--- src/rtl/filter_scheduler_if.sv ---
// Purpose : request channel from the game FSM into filter_scheduler.
// Latency : none, wires only.
// Backpressure: req_ready is driven by the scheduler; a request transfers on req_valid && req_ready.
//
// Signals:
//   req_valid  - requester has a filter request
//   req_ready  - scheduler can take a request this cycle
//   req_filter - filter index (SEL_W bits)
//   req_frames - duration in frames, 0 = persistent until cancel
interface filter_scheduler_if #(
   parameter int SEL_W       = 2,
   parameter int FRAME_CNT_W = 8
);
   logic                   req_valid;
   logic                   req_ready;
   logic [SEL_W-1:0]       req_filter;
   logic [FRAME_CNT_W-1:0] req_frames;

   modport master (
      output req_valid,
      output req_filter,
      output req_frames,
      input  req_ready
   );

   modport slave (
      input  req_valid,
      input  req_filter,
      input  req_frames,
      output req_ready
   );
endinterface

--- src/rtl/filter_scheduler.sv ---
// Purpose : frame-aligned one-hot enable controller for the pixel filter bank.
// Latency : frame_start at cycle t updates filter_en/filter_sel/frames_left at t+1.
// Backpressure: req_ready (combinational on state and cancel) is high in IDLE, and also in
//               ACTIVE when FILTER_SCHED_PREEMPT_EN is defined; low whenever cancel is high.
//
// Optional feature macro: FILTER_SCHED_PREEMPT_EN (requests may preempt a running filter).
//
// Ports:
//   clk, reset   - single clock, synchronous active-high reset
//   frame_start  - one-cycle pulse at the start of each frame
//   cancel       - level; ends the current or pending filter
//   req          - request channel (filter_scheduler_if.slave)
//   filter_en    - registered one-hot (or zero) enable to the filter bank
//   filter_sel   - registered index of the active filter, 0 when idle
//   frames_left  - frames remaining including the current one, 0 when idle or persistent
//   busy         - state is not IDLE
module filter_scheduler #(
   parameter int NUM_FILTERS = 4,
   parameter int SEL_W       = $clog2(NUM_FILTERS),
   parameter int FRAME_CNT_W = 8
) (
   input  logic                   clk,
   input  logic                   reset,
   input  logic                   frame_start,
   input  logic                   cancel,
   filter_scheduler_if.slave      req,
   output logic [NUM_FILTERS-1:0] filter_en,
   output logic [SEL_W-1:0]       filter_sel,
   output logic [FRAME_CNT_W-1:0] frames_left,
   output logic                   busy
);

   localparam logic [1:0] ST_IDLE   = 2'd0;
   localparam logic [1:0] ST_ARMED  = 2'd1;
   localparam logic [1:0] ST_ACTIVE = 2'd2;
   localparam logic [1:0] ST_DRAIN  = 2'd3;

   logic [1:0]             state;
   logic [SEL_W-1:0]       lat_filter;
   logic [FRAME_CNT_W-1:0] lat_frames;
   // ARMED was entered by preemption: the previous filter is still driving filter_en
   // and must not be dropped mid-frame.
   logic                   old_on;
   logic                   accept;
   logic                   expire;

   // Out-of-range indices match no bit, so the bank sees all-zero for that request.
   function automatic logic [NUM_FILTERS-1:0] onehot(input logic [SEL_W-1:0] idx);
      logic [NUM_FILTERS-1:0] v;
      v = '0;
      for (int i = 0; i < NUM_FILTERS; i++) begin
         if (SEL_W'(i) == idx) begin
            v[i] = 1'b1;
         end
      end
      return v;
   endfunction

`ifdef FILTER_SCHED_PREEMPT_EN
   assign req.req_ready = !cancel && ((state == ST_IDLE) || (state == ST_ACTIVE));
`else
   assign req.req_ready = !cancel && (state == ST_IDLE);
`endif

   assign accept = req.req_valid && req.req_ready;
   // Boundary at which the running filter turns off (count reached its last frame, or cancelled).
   assign expire = frame_start && (cancel || (frames_left == FRAME_CNT_W'(1)));
   assign busy   = (state != ST_IDLE);

   always_ff @(posedge clk) begin
      if (reset) begin
         state       <= ST_IDLE;
         lat_filter  <= '0;
         lat_frames  <= '0;
         old_on      <= 1'b0;
         filter_en   <= '0;
         filter_sel  <= '0;
         frames_left <= '0;
      end else begin
         case (state)
            ST_IDLE: begin
               // A same-cycle frame_start is deliberately ignored: the request waits
               // for the next boundary so it always gets full frames.
               if (accept) begin
                  lat_filter <= req.req_filter;
                  lat_frames <= req.req_frames;
                  state      <= ST_ARMED;
               end
            end

            ST_ARMED: begin
               if (cancel) begin
                  old_on <= 1'b0;
                  if (old_on && !frame_start) begin
                     // Preempted filter is still on: let it finish this frame.
                     state <= ST_DRAIN;
                  end else begin
                     filter_en   <= '0;
                     filter_sel  <= '0;
                     frames_left <= '0;
                     state       <= ST_IDLE;
                  end
               end else if (frame_start) begin
                  // Switches straight to the new one-hot value, no all-zero frame.
                  filter_en   <= onehot(lat_filter);
                  filter_sel  <= lat_filter;
                  frames_left <= lat_frames;
                  old_on      <= 1'b0;
                  state       <= ST_ACTIVE;
               end
            end

            ST_ACTIVE: begin
               if (expire) begin
                  filter_en   <= '0;
                  filter_sel  <= '0;
                  frames_left <= '0;
                  if (accept) begin
                     lat_filter <= req.req_filter;
                     lat_frames <= req.req_frames;
                     state      <= ST_ARMED;
                  end else begin
                     state <= ST_IDLE;
                  end
               end else if (cancel) begin
                  state <= ST_DRAIN;
               end else begin
                  // frames_left==0 is persistent and holds; no wrap below 1.
                  if (frame_start && (frames_left > FRAME_CNT_W'(1))) begin
                     frames_left <= frames_left - 1'b1;
                  end
                  if (accept) begin
                     lat_filter <= req.req_filter;
                     lat_frames <= req.req_frames;
                     old_on     <= 1'b1;
                     state      <= ST_ARMED;
                  end
               end
            end

            ST_DRAIN: begin
               if (frame_start) begin
                  filter_en   <= '0;
                  filter_sel  <= '0;
                  frames_left <= '0;
                  state       <= ST_IDLE;
               end
            end

            default: begin
               state <= ST_IDLE;
            end
         endcase
      end
   end

endmodule
--- src/flat_wrapper.sv ---
// flat-port wrapper written by rule: the top's interface ports become plain ports
module filter_scheduler_flat 
#(
   parameter int NUM_FILTERS = 4,
   parameter int SEL_W       = $clog2(NUM_FILTERS),
   parameter int FRAME_CNT_W = 8
)
  (clk, reset, frame_start, cancel, filter_en, filter_sel, frames_left, busy, req_req_valid, req_req_filter, req_req_frames, req_req_ready);
  filter_scheduler_if #(.SEL_W(SEL_W), .FRAME_CNT_W(FRAME_CNT_W)) req_i ();
  input  logic clk;
  input  logic reset;
  input  logic frame_start;
  input  logic cancel;
  output logic [NUM_FILTERS-1:0] filter_en;
  output logic [SEL_W-1:0] filter_sel;
  output logic [FRAME_CNT_W-1:0] frames_left;
  output logic busy;
  input wire logic [$bits(req_i.req_valid)-1:0] req_req_valid;
  input wire logic [$bits(req_i.req_filter)-1:0] req_req_filter;
  input wire logic [$bits(req_i.req_frames)-1:0] req_req_frames;
  output wire logic [$bits(req_i.req_ready)-1:0] req_req_ready;
  assign req_i.req_valid = req_req_valid;
  assign req_i.req_filter = req_req_filter;
  assign req_i.req_frames = req_req_frames;
  assign req_req_ready = req_i.req_ready;
  filter_scheduler #(.NUM_FILTERS(NUM_FILTERS), .SEL_W(SEL_W), .FRAME_CNT_W(FRAME_CNT_W)) u_core (.clk(clk), .reset(reset), .frame_start(frame_start), .cancel(cancel), .req(req_i), .filter_en(filter_en), .filter_sel(filter_sel), .frames_left(frames_left), .busy(busy));
endmodule
--- config.mk ---
export PLATFORM = ihp-sg13g2
export DESIGN_NAME = filter_scheduler_flat
export DESIGN_NICKNAME = d
export VERILOG_FILES = /design/src/rtl/filter_scheduler_if.sv /design/src/rtl/filter_scheduler.sv /design/src/flat_wrapper.sv
export SDC_FILE = /design/constraint.sdc
export NUM_CORES = 1
export LEC_CHECK = 0
export ABC_CLOCK_PERIOD_IN_PS = 3260
export BUFFER_PORTS_ARGS = -buffer_cell sg13g2_buf_2
export CAP_MARGIN = 0
export CORE_MARGIN = 22
export CORE_UTILIZATION = 59
export DETAILED_ROUTE_END_ITERATION = 10
export PLACE_DENSITY = 0.86
export REMOVE_ABC_BUFFERS = 1
export SETUP_SLACK_MARGIN = 0.02
export SYNTH_ARGS = -nofsm -noshare
export SYNTH_HDL_FRONTEND = slang
export SYNTH_SLANG_ARGS = --single-unit
--- constraint.sdc ---
create_clock -name clk -period 3.26 [get_ports clk]
set_input_delay 0.652 -clock clk [delete_from_list [all_inputs] [get_ports clk]]
set_output_delay 0.652 -clock clk [all_outputs]
set_load 0.05 [all_outputs]
After elaboration in Yosys (flattened, before gate mapping). Cells that the tools add are included. W data, S select, Z words.

Flip-flop bits (word level): 27. Input bits: 15. Output and inout bits: 16.

$add $sub $neg: 1. Order comparisons: 1. Eq/ne operators: 16. Muxes and demuxes: 46. Reduce and logical (&&, ||, !) cells: 19.

Operators with widths (number): $mux W8 (10); $mux W2 (14); $pmux W8 S3 (1); $mux W4 (5); $pmux W8 S2 (1); $pmux W4 S3 (1); $mux W1 (10); $reduce_and A5 Y1 (2); $eq A8 B1 Y1 const B (1); $gt A8 B1 Y1 const B (1); $pmux W2 S4 (1); $sub A8 B1 Y8 const B (1); $ne A2 B2 Y1 const B (3); $ne A3 B3 Y1 const B (2); $pmux W2 S3 (1); $reduce_and A6 Y1 (1); $reduce_bool A2 Y1 (3); $logic_and A1 B1 Y1 (5); $eq A2 B2 Y1 const A (2); $eq A2 B2 Y1 const B (2); $logic_not A2 Y1 (2); $ne A2 B1 Y1 const B (2); $pmux W2 S2 (1); $reduce_and A2 Y1 (2); other kinds (8) (9).

Longest topological paths before layout. Gate-level depths: netlist (run 1).

Depth in word-level cells: 7. Gate-level depth with buffers: 7.

Worst setup path after synthesis (run 1). No wires, ideal clock.

Kind: input -> output. Start: input cancel. End: output req_req_ready. Arrival: 1.003 ns. Slack: 1.605 ns. Cell stages on the path: 1. Buffers on the path: 0. Cells stage by stage: nor2_1.

Longest elaborated chain between the ends: 2.

Ends and longest elaborated chain: from (decl) (line flat_wrapper.sv:13) `input logic cancel;`; $logic_not A1 Y1 (line filter_scheduler.sv:62) `assign req.req_ready = !cancel && (state == ST_IDLE);`; $logic_and A1 B1 Y1 (line filter_scheduler.sv:62); to (decl) (line flat_wrapper.sv:21) `output wire logic [$bits(req_i.req_ready)-1:0] req_req_ready;`.

No other way between the ends.

Worst setup path in the final report (run 1). Same ends and word-level chain as after synthesis.

==> results of run 1 <==
cells in the mapped netlist:
cell type  count
tiehi          1
buf_2          1
nor4_1         1
nand2b_1       9
nor2_2         1
a22oi_1        5
nand4_1        4
nor3_2         1
a21o_1         1
inv_1          7
nor4_2         1
o21ai_1       12
a21oi_1       32
buf_8          1
or2_2          2
buf_1          6
and2_1         3
nor3_1         4
nand3_1        3
nor2b_1        3
a221oi_1       3
nand2_1       32
nor2_1        13
dfrbpq_1      27
or2_1          4
final timing paths:
kind	start	cells after the start	to
worst max-delay path	cancel	3	req_req_ready
worst min-delay path	u_core.filter_en[3]	2	u_core.filter_en[3]
worst max register to register	u_core.frames_left[1]	7	u_core.frames_left[4]
worst min register to register	u_core.filter_en[3]	2	u_core.filter_en[3]
critical path: stages:
cell,delay [ps]
buf_2,90
nor2_1,140
buf_2,190
placed cells by master (no fill, tap or decap):
cell / count
tiehi: 27
or2_2: 2
nor2b_1: 3
or2_1: 4
dfrbpq_1: 27
a221oi_1: 3
buf_1: 10
nand2_1: 32
o21ai_1: 12
buf_2: 35
nor3_2: 1
nor2_1: 13
a21o_1: 1
nand2b_1: 9
and2_1: 3
a22oi_1: 5
nor2_2: 1
nand3_1: 3
nand4_1: 4
nor4_2: 1
nor4_1: 1
nor3_1: 4
inv_1: 8
a21oi_1: 32
metal layers:
| metal | part of all wire, % | wire length [um] | up-vias |
|---|---|---|---|
| Metal1 | - | - | 733 |
| Metal5 | 0 | 0 | - |
| Metal2 | 53 | 2680 | 610 |
| Metal3 | 43 | 2170 | 60 |
| Metal4 | 4.6 | 236 | 0 |
report_power, final:
part           internal, mW  total (mW)  switching [mW]
registers             0.455       0.461         0.00565
logic                0.0210      0.0615          0.0405
clock network        0.0318      0.0980          0.0661
registers in the layout, indices dropped and copies added, names as in the netlist:
name / cells
u_core.lat_filter: 2
u_core.state: 2
u_core.old_on: 1
u_core.filter_en: 4
u_core.lat_frames: 8
u_core.frames_left: 8
u_core.filter_sel: 2
cell type report:
class / instances / area (um^2)
Tie cell: 27 / 196
Clock buffer: 5 / 45.4
Sequential cell: 27 / 1320
Clock inverter: 1 / 5.44
Inverter: 7 / 38.1
Multi-Input combinational cell: 134 / 1200
Timing Repair Buffer: 40 / 345
Fill cell: 205 / 1140
through the flow:
step	utilization, %	setup WS (ps)
floorplan	-	1470
global placement	72.3	1470
detailed placement	72.3	1370
CTS	73.5	1560
global route	73.5	1410
finish	73.5	1540
kinds of logic after synthesis:
group           synth area share [%]
compound gates                  19.3
flops                           50.1
other cells                    0.275
simple gates                    26.0
buf+inv                         4.33
==> run metrics, run 1 <==
busiest layer in global routing=Metal2; startpoint type of the worst setup path=input pin; largest net degree at the start of global routing=9; CTS max path bufs=2; CTS tree=done; count of state elements after synthesis=27; static leakage=between 80 and 90 nW; final slew viol count=0; total power divided by cell area=between 150 and 200 nW/um^2; area of the mapped netlist=around 2600 um^2; Relative slew margins=about three quarters; placed wire-length estimate=4130 um; largest cells by area after synthesis=dfrbpq_1, a21oi_1, nand2_1, o21ai_1, nor2_1; f_max=~580 MHz; post-cts resize count=0; H-tree Lvls=2; root buffer selected by CTS=buf_2; sum of overflow across all layers after global routing=0; arrival time reported for the critical path endpoint=about 1100 ps; VDD IR max=~0.0011 V; wirelength, routed=5080 um; cell area after layout=about 3100 um^2; Seq/Total Area, Yosys=between 50% and 60%; via count of the first global-routing pass=around 1.4k; number of vias per cell=5.82; Worst Path Class, Setup=in -> out; Post-CTS Setup Repair Bufs=0; standard cell core area=~4300 um^2; Hold Fails Final Rpt=0; Max Clock Skew=roughly 15 ps; clock latency on the worst-skew pair=between 200 and 250 ps; fin cells=approximately 240; instance area after placement=about 3100 um^2; Die Y-Extent=~110 um; most area-hungry cell type in the Yosys netlist=dfrbpq_1; critical path data required time=around 2600 ps; RSZ-0062 raised after global routing=no; number of maximum-capacitance violations=0; Yosys top cell area share=between 50% and 60%; HP Class=reg -> reg; # setup viols final=0; Setup Total Neg Slack=0 ps; DP Cell Count=235; IO Count=31; DIE AREA=approximately 12,000 um^2; hold slack=between 300 and 400 ps; clock period minus worst slack=roughly 1700 ps; n_taps=0; worst setup slack for register-to-register paths=1570 ps; Metal3 global-route usage=about 8.8%; mean instance size in the synthesized netlist=between 10 and 15 um^2; initial cell density of the core=61.6%; Yosys cell types=25; DR WL/cell=roughly 21 um; remaining routing DRC violations=0; total design power=about 620 uW; die width=111 um; antenna violations before repair=0; clock slew at reported path FFs=60 ps; routability congestion estimate=0.517; slew at the pin closest to its max-slew limit=about 630 ps; number of placement rows=17; global-route wire length before repair=8300 um; endpoint kind of the worst setup timing path=primary output; CTS sink cnt=27; IO Port Bufs=30; Detailed Route Iter0 Violations=approximately 110; GRT Metal4 Usage=less than 1%; Metal2 demand-to-capacity share in global routing=between 10% and 20%; final worst-path cycle share=~53%; 1st-pass router iterations=4; total of hold buffers inserted after clock tree synthesis=0; remaining antenna violation count after routing=0; Vias=1,403; gr usage total=6.03%; worst-path maximum fanout=7; Antenna diodes=0; synth warn=1; max-fanout violation count=0; share of post-route cells with drive strength above 1=around 17%; outcome=finished clean; area growth from synthesis to layout=19.2%; number of instances in the synthesized netlist=roughly 180; number of buffers created by CTS=5; final layout net count=about 260
(Power assumes the default switching activity.)
==> run 2, diff against run 1 <==
ABC_AREA = 1   (was not set)
ABC_CLOCK_PERIOD_IN_PS = 1410   (was 3260)
CORE_UTILIZATION = 50   (was 59)
PLACE_DENSITY = 0.77   (was 0.86)
clock period = 1.41 ns   (was 3.26 ns; I/O delays follow)
==> run 2 against run 1 <==
Effect of this change: clock skew shrank 12 ps; critical path type is now reg -> reg; synthesized cell count is 16% higher; via count rose by 0.29%; highest routed layer unchanged; largest power group unchanged; combinational power rose to 6.9 times the previous value; global-route usage down 0.80 points.
==> run metrics, run 2 <==
remaining antenna violation count after routing=0 (unchanged); logic depth of the worst path, buffers included=9 (was 3); mean instance size in the synthesized netlist=13.8 um^2 (was 14.9 um^2); max-fanout violation count=0 (unchanged); number of vias per cell=5.14 (was 5.82); final worst-path cycle share=a little under 90%; # setup viols final=0 (unchanged); slew at the pin closest to its max-slew limit=188 ps (was 626 ps); via count of the first global-routing pass=1,482 (was 1,382); most frequently used flop master after synthesis=dfrbpq_1 (unchanged); sum of overflow across all layers after global routing=0 (unchanged); Antenna diodes=0 (unchanged); wirelength, routed=5070 um (was 5080 um); outcome=finished clean (unchanged); Switching Fraction=25.3% (was 18.1%); IO Count=31 (unchanged); number of placement rows=19 (was 17); clock slew at reported path FFs=50 ps (was 60 ps); most frequent cells in the layout=nand2_1, buf_2, nor2_1, dfrbpq_1, tiehi (was buf_2, a21oi_1, nand2_1, dfrbpq_1, tiehi); f_max=819 MHz; VDD IR max=0.00925 V (was 0.00108 V); routability congestion estimate=0.483 (was 0.517); most used standard cells in the synthesized netlist=nand2_1, dfrbpq_1, nor2_1, a21oi_1, inv_1 (was a21oi_1, nand2_1, dfrbpq_1, nor2_1, o21ai_1); CTS tree=done (unchanged); synth warn=1 (unchanged); total of hold buffers inserted after clock tree synthesis=0 (unchanged); combinational power share=22.6% (was 9.9%); Seq/Total Area, Yosys=46.6% (was 50.1%); post-cts resize count=0 (unchanged); Max Clock Skew=3.12 ps (was 15.2 ps); HP Class=in -> reg (was reg -> reg); Metal2 wire length=2730 um (was 2680 um); Worst Min Path Start=reset (was u_core.filter_en[3]); initial cell density of the core=52.7% (was 61.6%); area of the mapped netlist=2840 um^2 (was 2640 um^2); most common cell in the netlist=nand2_1; count of state elements after synthesis=27 (unchanged); crit-path cells=nor2_2, nand2_2, nor2_2, nand2b_2, nand3_1, buf_1, nand3_1, nand2_1, nor2_1 (was buf_2, nor2_1, buf_2); R2R Path Start=u_core.frames_left[0] (was u_core.frames_left[1]); number of instances in the synthesized netlist=206 (was 177); area growth from synthesis to layout=19.5% (was 19.2%); largest cells by area after synthesis=dfrbpq_1, nand2_1, a21oi_1, nor2_1, o21ai_1 (was dfrbpq_1, a21oi_1, nand2_1, o21ai_1, nor2_1); DR WL/cell=18.5 um (was 21.1 um); startpoint type of the worst setup path=flop (was input pin); Internal Pwr Total=1.40 mW (was 508 uW); Yosys top cell area share=46.6% (was 50.1%); remaining routing DRC violations=0 (unchanged); antenna violations before repair=0 (unchanged); DIE AREA=14,200 um^2 (was 12,300 um^2); Vias=1,407 (was 1,403); Hold Fails Final Rpt=0 (unchanged); clock share of power=15.8% (about the same); registers with the highest flip-flop counts=u_core.frames_left: 8 flops, u_core.lat_frames: 8 flops, u_core.filter_en: 4 flops (unchanged); CTS sink cnt=27 (unchanged); delay of the slowest cell on the worst path=240 ps (was 190 ps); arrival time reported for the critical path endpoint=1310 ps (was 1070 ps); IO Port Bufs=30 (unchanged); Die Y-Extent=119 um (was 111 um); buffer and inverter count on the worst path=1 (was 2); Yosys cell types=26 (was 25); critical path data required time=1490 ps (was 2610 ps); most common library cell in the layout ignoring fill and taps=nand2_1 (was buf_2); worst hold path cell count=2 (unchanged); number of buffers created by CTS=5 (unchanged); die width=119 um (was 111 um); largest net degree at the start of global routing=9 (unchanged); fin cells=274 (was 241); global-route wire length before repair=8360 um (was 8300 um); Register-to-Register Path Depth=9 (was 7); Metal4 wire length=161 um (was 236 um); cell type of the slowest stage on the worst timing path=dfrbpq_1 (was buf_2); DP Cell Count=268 (was 235); standard cell core area=5380 um^2 (was 4290 um^2); number of maximum-capacitance violations=0 (unchanged); terminus of the critical flop-to-flop path=u_core.frames_left[0] (was u_core.frames_left[4]); placed wire-length estimate=4090 um (was 4130 um); worst-path maximum fanout=8 (was 7); H-tree Lvls=2 (unchanged); worst setup slack for register-to-register paths=190 ps (was 1570 ps); Relative slew margins=92.5% (was 75.0%); CTS max path bufs=2 (unchanged); Post-CTS Setup Repair Bufs=0 (unchanged); Net Sw Power=474 uW (was 112 uW); n_taps=0 (unchanged); 1st-pass router iterations=4 (unchanged); share of post-route cells with drive strength above 1=19.7% (was 16.6%); most area-hungry cell type in the Yosys netlist=dfrbpq_1 (unchanged); total power divided by cell area=552 nW/um^2 (was 197 nW/um^2); clock latency on the worst-skew pair=200 ps (was 220 ps); fillers=288 (was 205); clock period minus worst slack=about 1200 ps; static leakage=140 nW (was 85.0 nW); gr usage total=5.23% (was 6.03%); root buffer selected by CTS=buf_4 (was buf_2); routed length on Metal3=2180 um (was 2170 um); Hold Path Sink=u_core.old_on (was u_core.filter_en[3]); Worst Path Class, Setup=reg -> reg (was in -> out); Detailed Route Iter0 Violations=65 (was 114); RSZ-0062 raised after global routing=no (unchanged); final layout net count=290 (was 257); total design power=1.87 mW (was 620 uW); crit-path leading delay family=simple AND/OR/NAND/NOR gates (was buffers and inverters); fraction of power consumed by sequential logic=61.6% (was 74.3%); final slew viol count=0 (unchanged); endpoint kind of the worst setup timing path=flop (was primary output)
[run 2: area by class of cell]
class | instances | area, um^2 | area share, %
timing repair buffer | 44 | 377 | 11.1
clock inverter | 1 | 5.44 | 0.161
sequential | 27 | 1320 | 39.0
tie | 27 | 196 | 5.78
inverter | 27 | 167 | 4.93
multi-input combinational | 143 | 1250 | 36.8
clock buffer | 5 | 72.6 | 2.14
[run 2: logic make-up (layout without fill, tap and decap cells)]
| group | Yosys count | in the layout | share of synthesized area [%] |
|---|---|---|---|
| AOI/OAI and AO/OA | 43 | 43 | 13.9 |
| xor gates and xnor gates | 4 | 4 | 2.05 |
| buffers and inverters | 35 | 77 | 9.09 |
| DFF | 27 | 27 | 46.6 |
| other | 1 | 27 | 0.256 |
| and+or+nand+nor | 96 | 96 | 28.0 |
[run 2: power groups by stage]
stage	combinational [mW]	clock, mW	sequential (mW)
2_1_floorplan	0.244	0	1.22
3_3_place_gp	0.418	0	1.16
3_5_place_dp	0.421	0	1.17
4_1_cts	0.425	0.303	1.15
5_1_grt	0.471	0.332	1.16
6_report	0.422	0.296	1.15
[run 2: layer usage]
metal	track usage (%)	share of wire, %
Metal2	14.0	54
Metal3	7.74	43
Metal4	0	3.2
Metal5	0	0
[run 2: per-stage QoR]
| step | utilization [%] | setup slack (ps) | hold WS [ps] | setup TNS [ps] | instance area, um^2 |
|---|---|---|---|---|---|
| global placement | 61.6 | 159 | 278 | 0 | 3310 |
| detailed placement | 61.6 | 150 | 279 | 0 | 3310 |
| CTS | 63.0 | 177 | 216 | 0 | 3390 |
| finish | 63.0 | 189 | 222 | 0 | 3390 |
| floorplan | - | -440 | 267 | -4400 | 2930 |
| global route | 63.0 | 80.6 | 210 | 0 | 3390 |
[run 2: worst max-delay path by stage]
stage	start	to
after floorplan	cancel	u_core.lat_filter[0]
after global placement	frame_start	u_core.frames_left[1]
after detailed placement	frame_start	u_core.frames_left[0]
after CTS	u_core.frames_left[0]	u_core.frames_left[0]
after global routing	u_core.frames_left[0]	u_core.frames_left[1]
final	u_core.frames_left[0]	u_core.frames_left[0]
[run 2: worst reg2reg max path, delay by kind of cell, from the launching register on]
kind | cells | stage delay, ps
and+or+nand+nor | 8 | 720
DFF | 1 | 240
buffers and inverters | 1 | 170
==> run 3, diff against run 2 <==
MAX_ROUTING_LAYER = Metal4   (was not set)
==> run 3 against run 2 <==
Effect of this change: sequential cell count stayed put; hold slack hardly changed; power hardly changed; clock-buffer cell count stayed put; routed wire length hardly changed; critical endpoint unchanged.
==> run metrics, run 3 (synthesis results as in run 2) <==
remaining antenna violation count after routing=0 (unchanged); global-route wire length before repair=8380 um (was 8360 um); Vias=1,393 (was 1,407); CTS tree=done (unchanged); remaining routing DRC violations=0 (unchanged); Register-to-Register Path Depth=9 (unchanged); number of maximum-capacitance violations=0 (unchanged); final layout net count=290 (unchanged); Switching Fraction=25.4% (was 25.3%); PnR worst setup slack=180 ps (was 189 ps); cell area after layout=3390 um^2 (unchanged); H-tree Lvls=2 (unchanged); root buffer selected by CTS=buf_4 (unchanged); Antenna diodes=0 (unchanged); post-cts resize count=0 (unchanged); clock latency on the worst-skew pair=200 ps (about the same); area growth from synthesis to layout=19.5% (unchanged); DP Cell Count=268 (unchanged); critical path data required time=1500 ps (was 1490 ps); arrival time reported for the critical path endpoint=1320 ps (was 1310 ps); total of hold buffers inserted after clock tree synthesis=0 (unchanged); worst setup slack for register-to-register paths=180 ps (was 190 ps); Hold Path Sink=u_core.old_on (unchanged); combinational power share=22.5% (was 22.6%); via count of the first global-routing pass=1,484 (was 1,482); n_taps=0 (unchanged); antenna violations before repair=0 (unchanged); routability congestion estimate=0.594 (was 0.483); Internal Pwr Total=1.40 mW (about the same); placed wire-length estimate=4090 um (unchanged); Hold Fails Final Rpt=0 (unchanged); R2R Path Start=u_core.frames_left[0] (unchanged); terminus of the critical flop-to-flop path=u_core.frames_left[0] (unchanged); instance area after placement=3310 um^2 (unchanged); static leakage=140 nW (unchanged); die width=119 um (unchanged); IO Port Bufs=30 (unchanged); 1st-pass router iterations=4 (unchanged); worst hold path cell count=2 (unchanged); Detailed Route Iter0 Violations=67 (was 65); # setup viols final=0 (unchanged); share of post-route cells with drive strength above 1=19.7% (unchanged); IO Count=31 (unchanged); Worst Min Path Start=reset (unchanged); gr usage total=7.29% (was 5.23%); final worst-path cycle share=87.2% (was 86.6%); CTS max path bufs=2 (unchanged); Worst Path Class, Setup=reg -> reg (unchanged); combined area of the multi-input logic cells=1250 um^2 (unchanged); number of placement rows=19 (unchanged); Max Clock Skew=2.69 ps (was 3.12 ps); clock slew at reported path FFs=50 ps (about the same); most common library cell in the layout ignoring fill and taps=nand2_1 (unchanged); fin cells=274 (unchanged); Net Sw Power=475 uW (was 474 uW); RSZ-0062 raised after global routing=no (unchanged); final slew viol count=0 (unchanged); total power divided by cell area=552 nW/um^2 (about the same); largest net degree at the start of global routing=9 (unchanged); f_max=813 MHz (was 819 MHz); VDD IR max=0.00925 V (about the same); pre-CTS setup slack=150 ps (unchanged); outcome=finished clean (unchanged); number of buffers created by CTS=5 (unchanged); max-fanout violation count=0 (unchanged); DR WL/cell=18.5 um (about the same); clock period minus worst slack=1230 ps (was 1220 ps); registers with the highest flip-flop counts=u_core.frames_left: 8 flops, u_core.lat_frames: 8 flops, u_core.filter_en: 4 flops (unchanged); startpoint type of the worst setup path=flop (unchanged); Die Y-Extent=119 um (unchanged); slew at the pin closest to its max-slew limit=191 ps (was 188 ps); most frequent cells in the layout=nand2_1, buf_2, nor2_1, dfrbpq_1, tiehi (unchanged); fillers=288 (unchanged); initial cell density of the core=52.7% (unchanged); CTS sink cnt=27 (unchanged); sequential cell area=1320 um^2 (unchanged); sum of overflow across all layers after global routing=0 (unchanged); endpoint kind of the worst setup timing path=flop (unchanged); wirelength, routed=5080 um (was 5070 um); Setup Total Neg Slack=0 ps (unchanged); Post-CTS Setup Repair Bufs=0 (unchanged); Relative slew margins=92.4% (was 92.5%); HP Class=in -> reg (unchanged); worst-path maximum fanout=8 (unchanged); clock share of power=15.9% (was 15.8%); DIE AREA=14,200 um^2 (unchanged); standard cell core area=5380 um^2 (unchanged); number of vias per cell=5.08 (was 5.14); fraction of power consumed by sequential logic=61.6% (about the same)
## run 3: worst max-delay path: stages (launching register included)
cell      delay (ps)
dfrbpq_1         230
nor2_2           130
nand2_2          110
nor2_2           120
nand2b_2          80
nand3_1           70
buf_1            180
nand3_1          120
nand2_1           50
nor2_1            40
## run 3: stage by stage
stage                     hold WS, ps  util [%]  power (mW)
final                             222      63.0        1.87
after global routing              211      63.0        1.96
after CTS                         216      63.0        1.88
after detailed placement          279      61.6        1.59
after global placement            278      61.6        1.58
after floorplan                   267         -        1.47
## run 3: final cells by class
cell class              count  share of cell area, %
flip-flops and latches     27                   39.0
multi-input cells         143                   36.8
repair buffers             44                   11.1
tie cells                  27                   5.78
inverters                  27                   4.93
clock buffers               5                   2.14
clock inverters             1                  0.161
## run 3: power by group through the flow
stage               Clock [mW]  Sequential (mW)  Combinational (mW)
floorplan                    0             1.22               0.244
global placement             0             1.16               0.418
detailed placement           0             1.17               0.421
CTS                      0.303             1.15               0.425
global route             0.334             1.16               0.471
finish                   0.298             1.15               0.422
## run 3: how the worst max path moves through the flow
stage,from,to,slack (ps)
final,u_core.frames_left[0],u_core.frames_left[0],180
after global routing,u_core.frames_left[1],u_core.frames_left[0],80
after CTS,u_core.frames_left[0],u_core.frames_left[0],180
after detailed placement,frame_start,u_core.frames_left[0],150
after global placement,frame_start,u_core.frames_left[1],160
after floorplan,cancel,u_core.lat_filter[0],-440
## run 3: layer usage
layer   up-vias  routed length (um)  global-route usage, %
Metal5        -                   0                      -
Metal4        0                  68                      0
Metal3       16                2170                   7.74
Metal2      591                2830                   14.0
Metal1      786                   -                      -
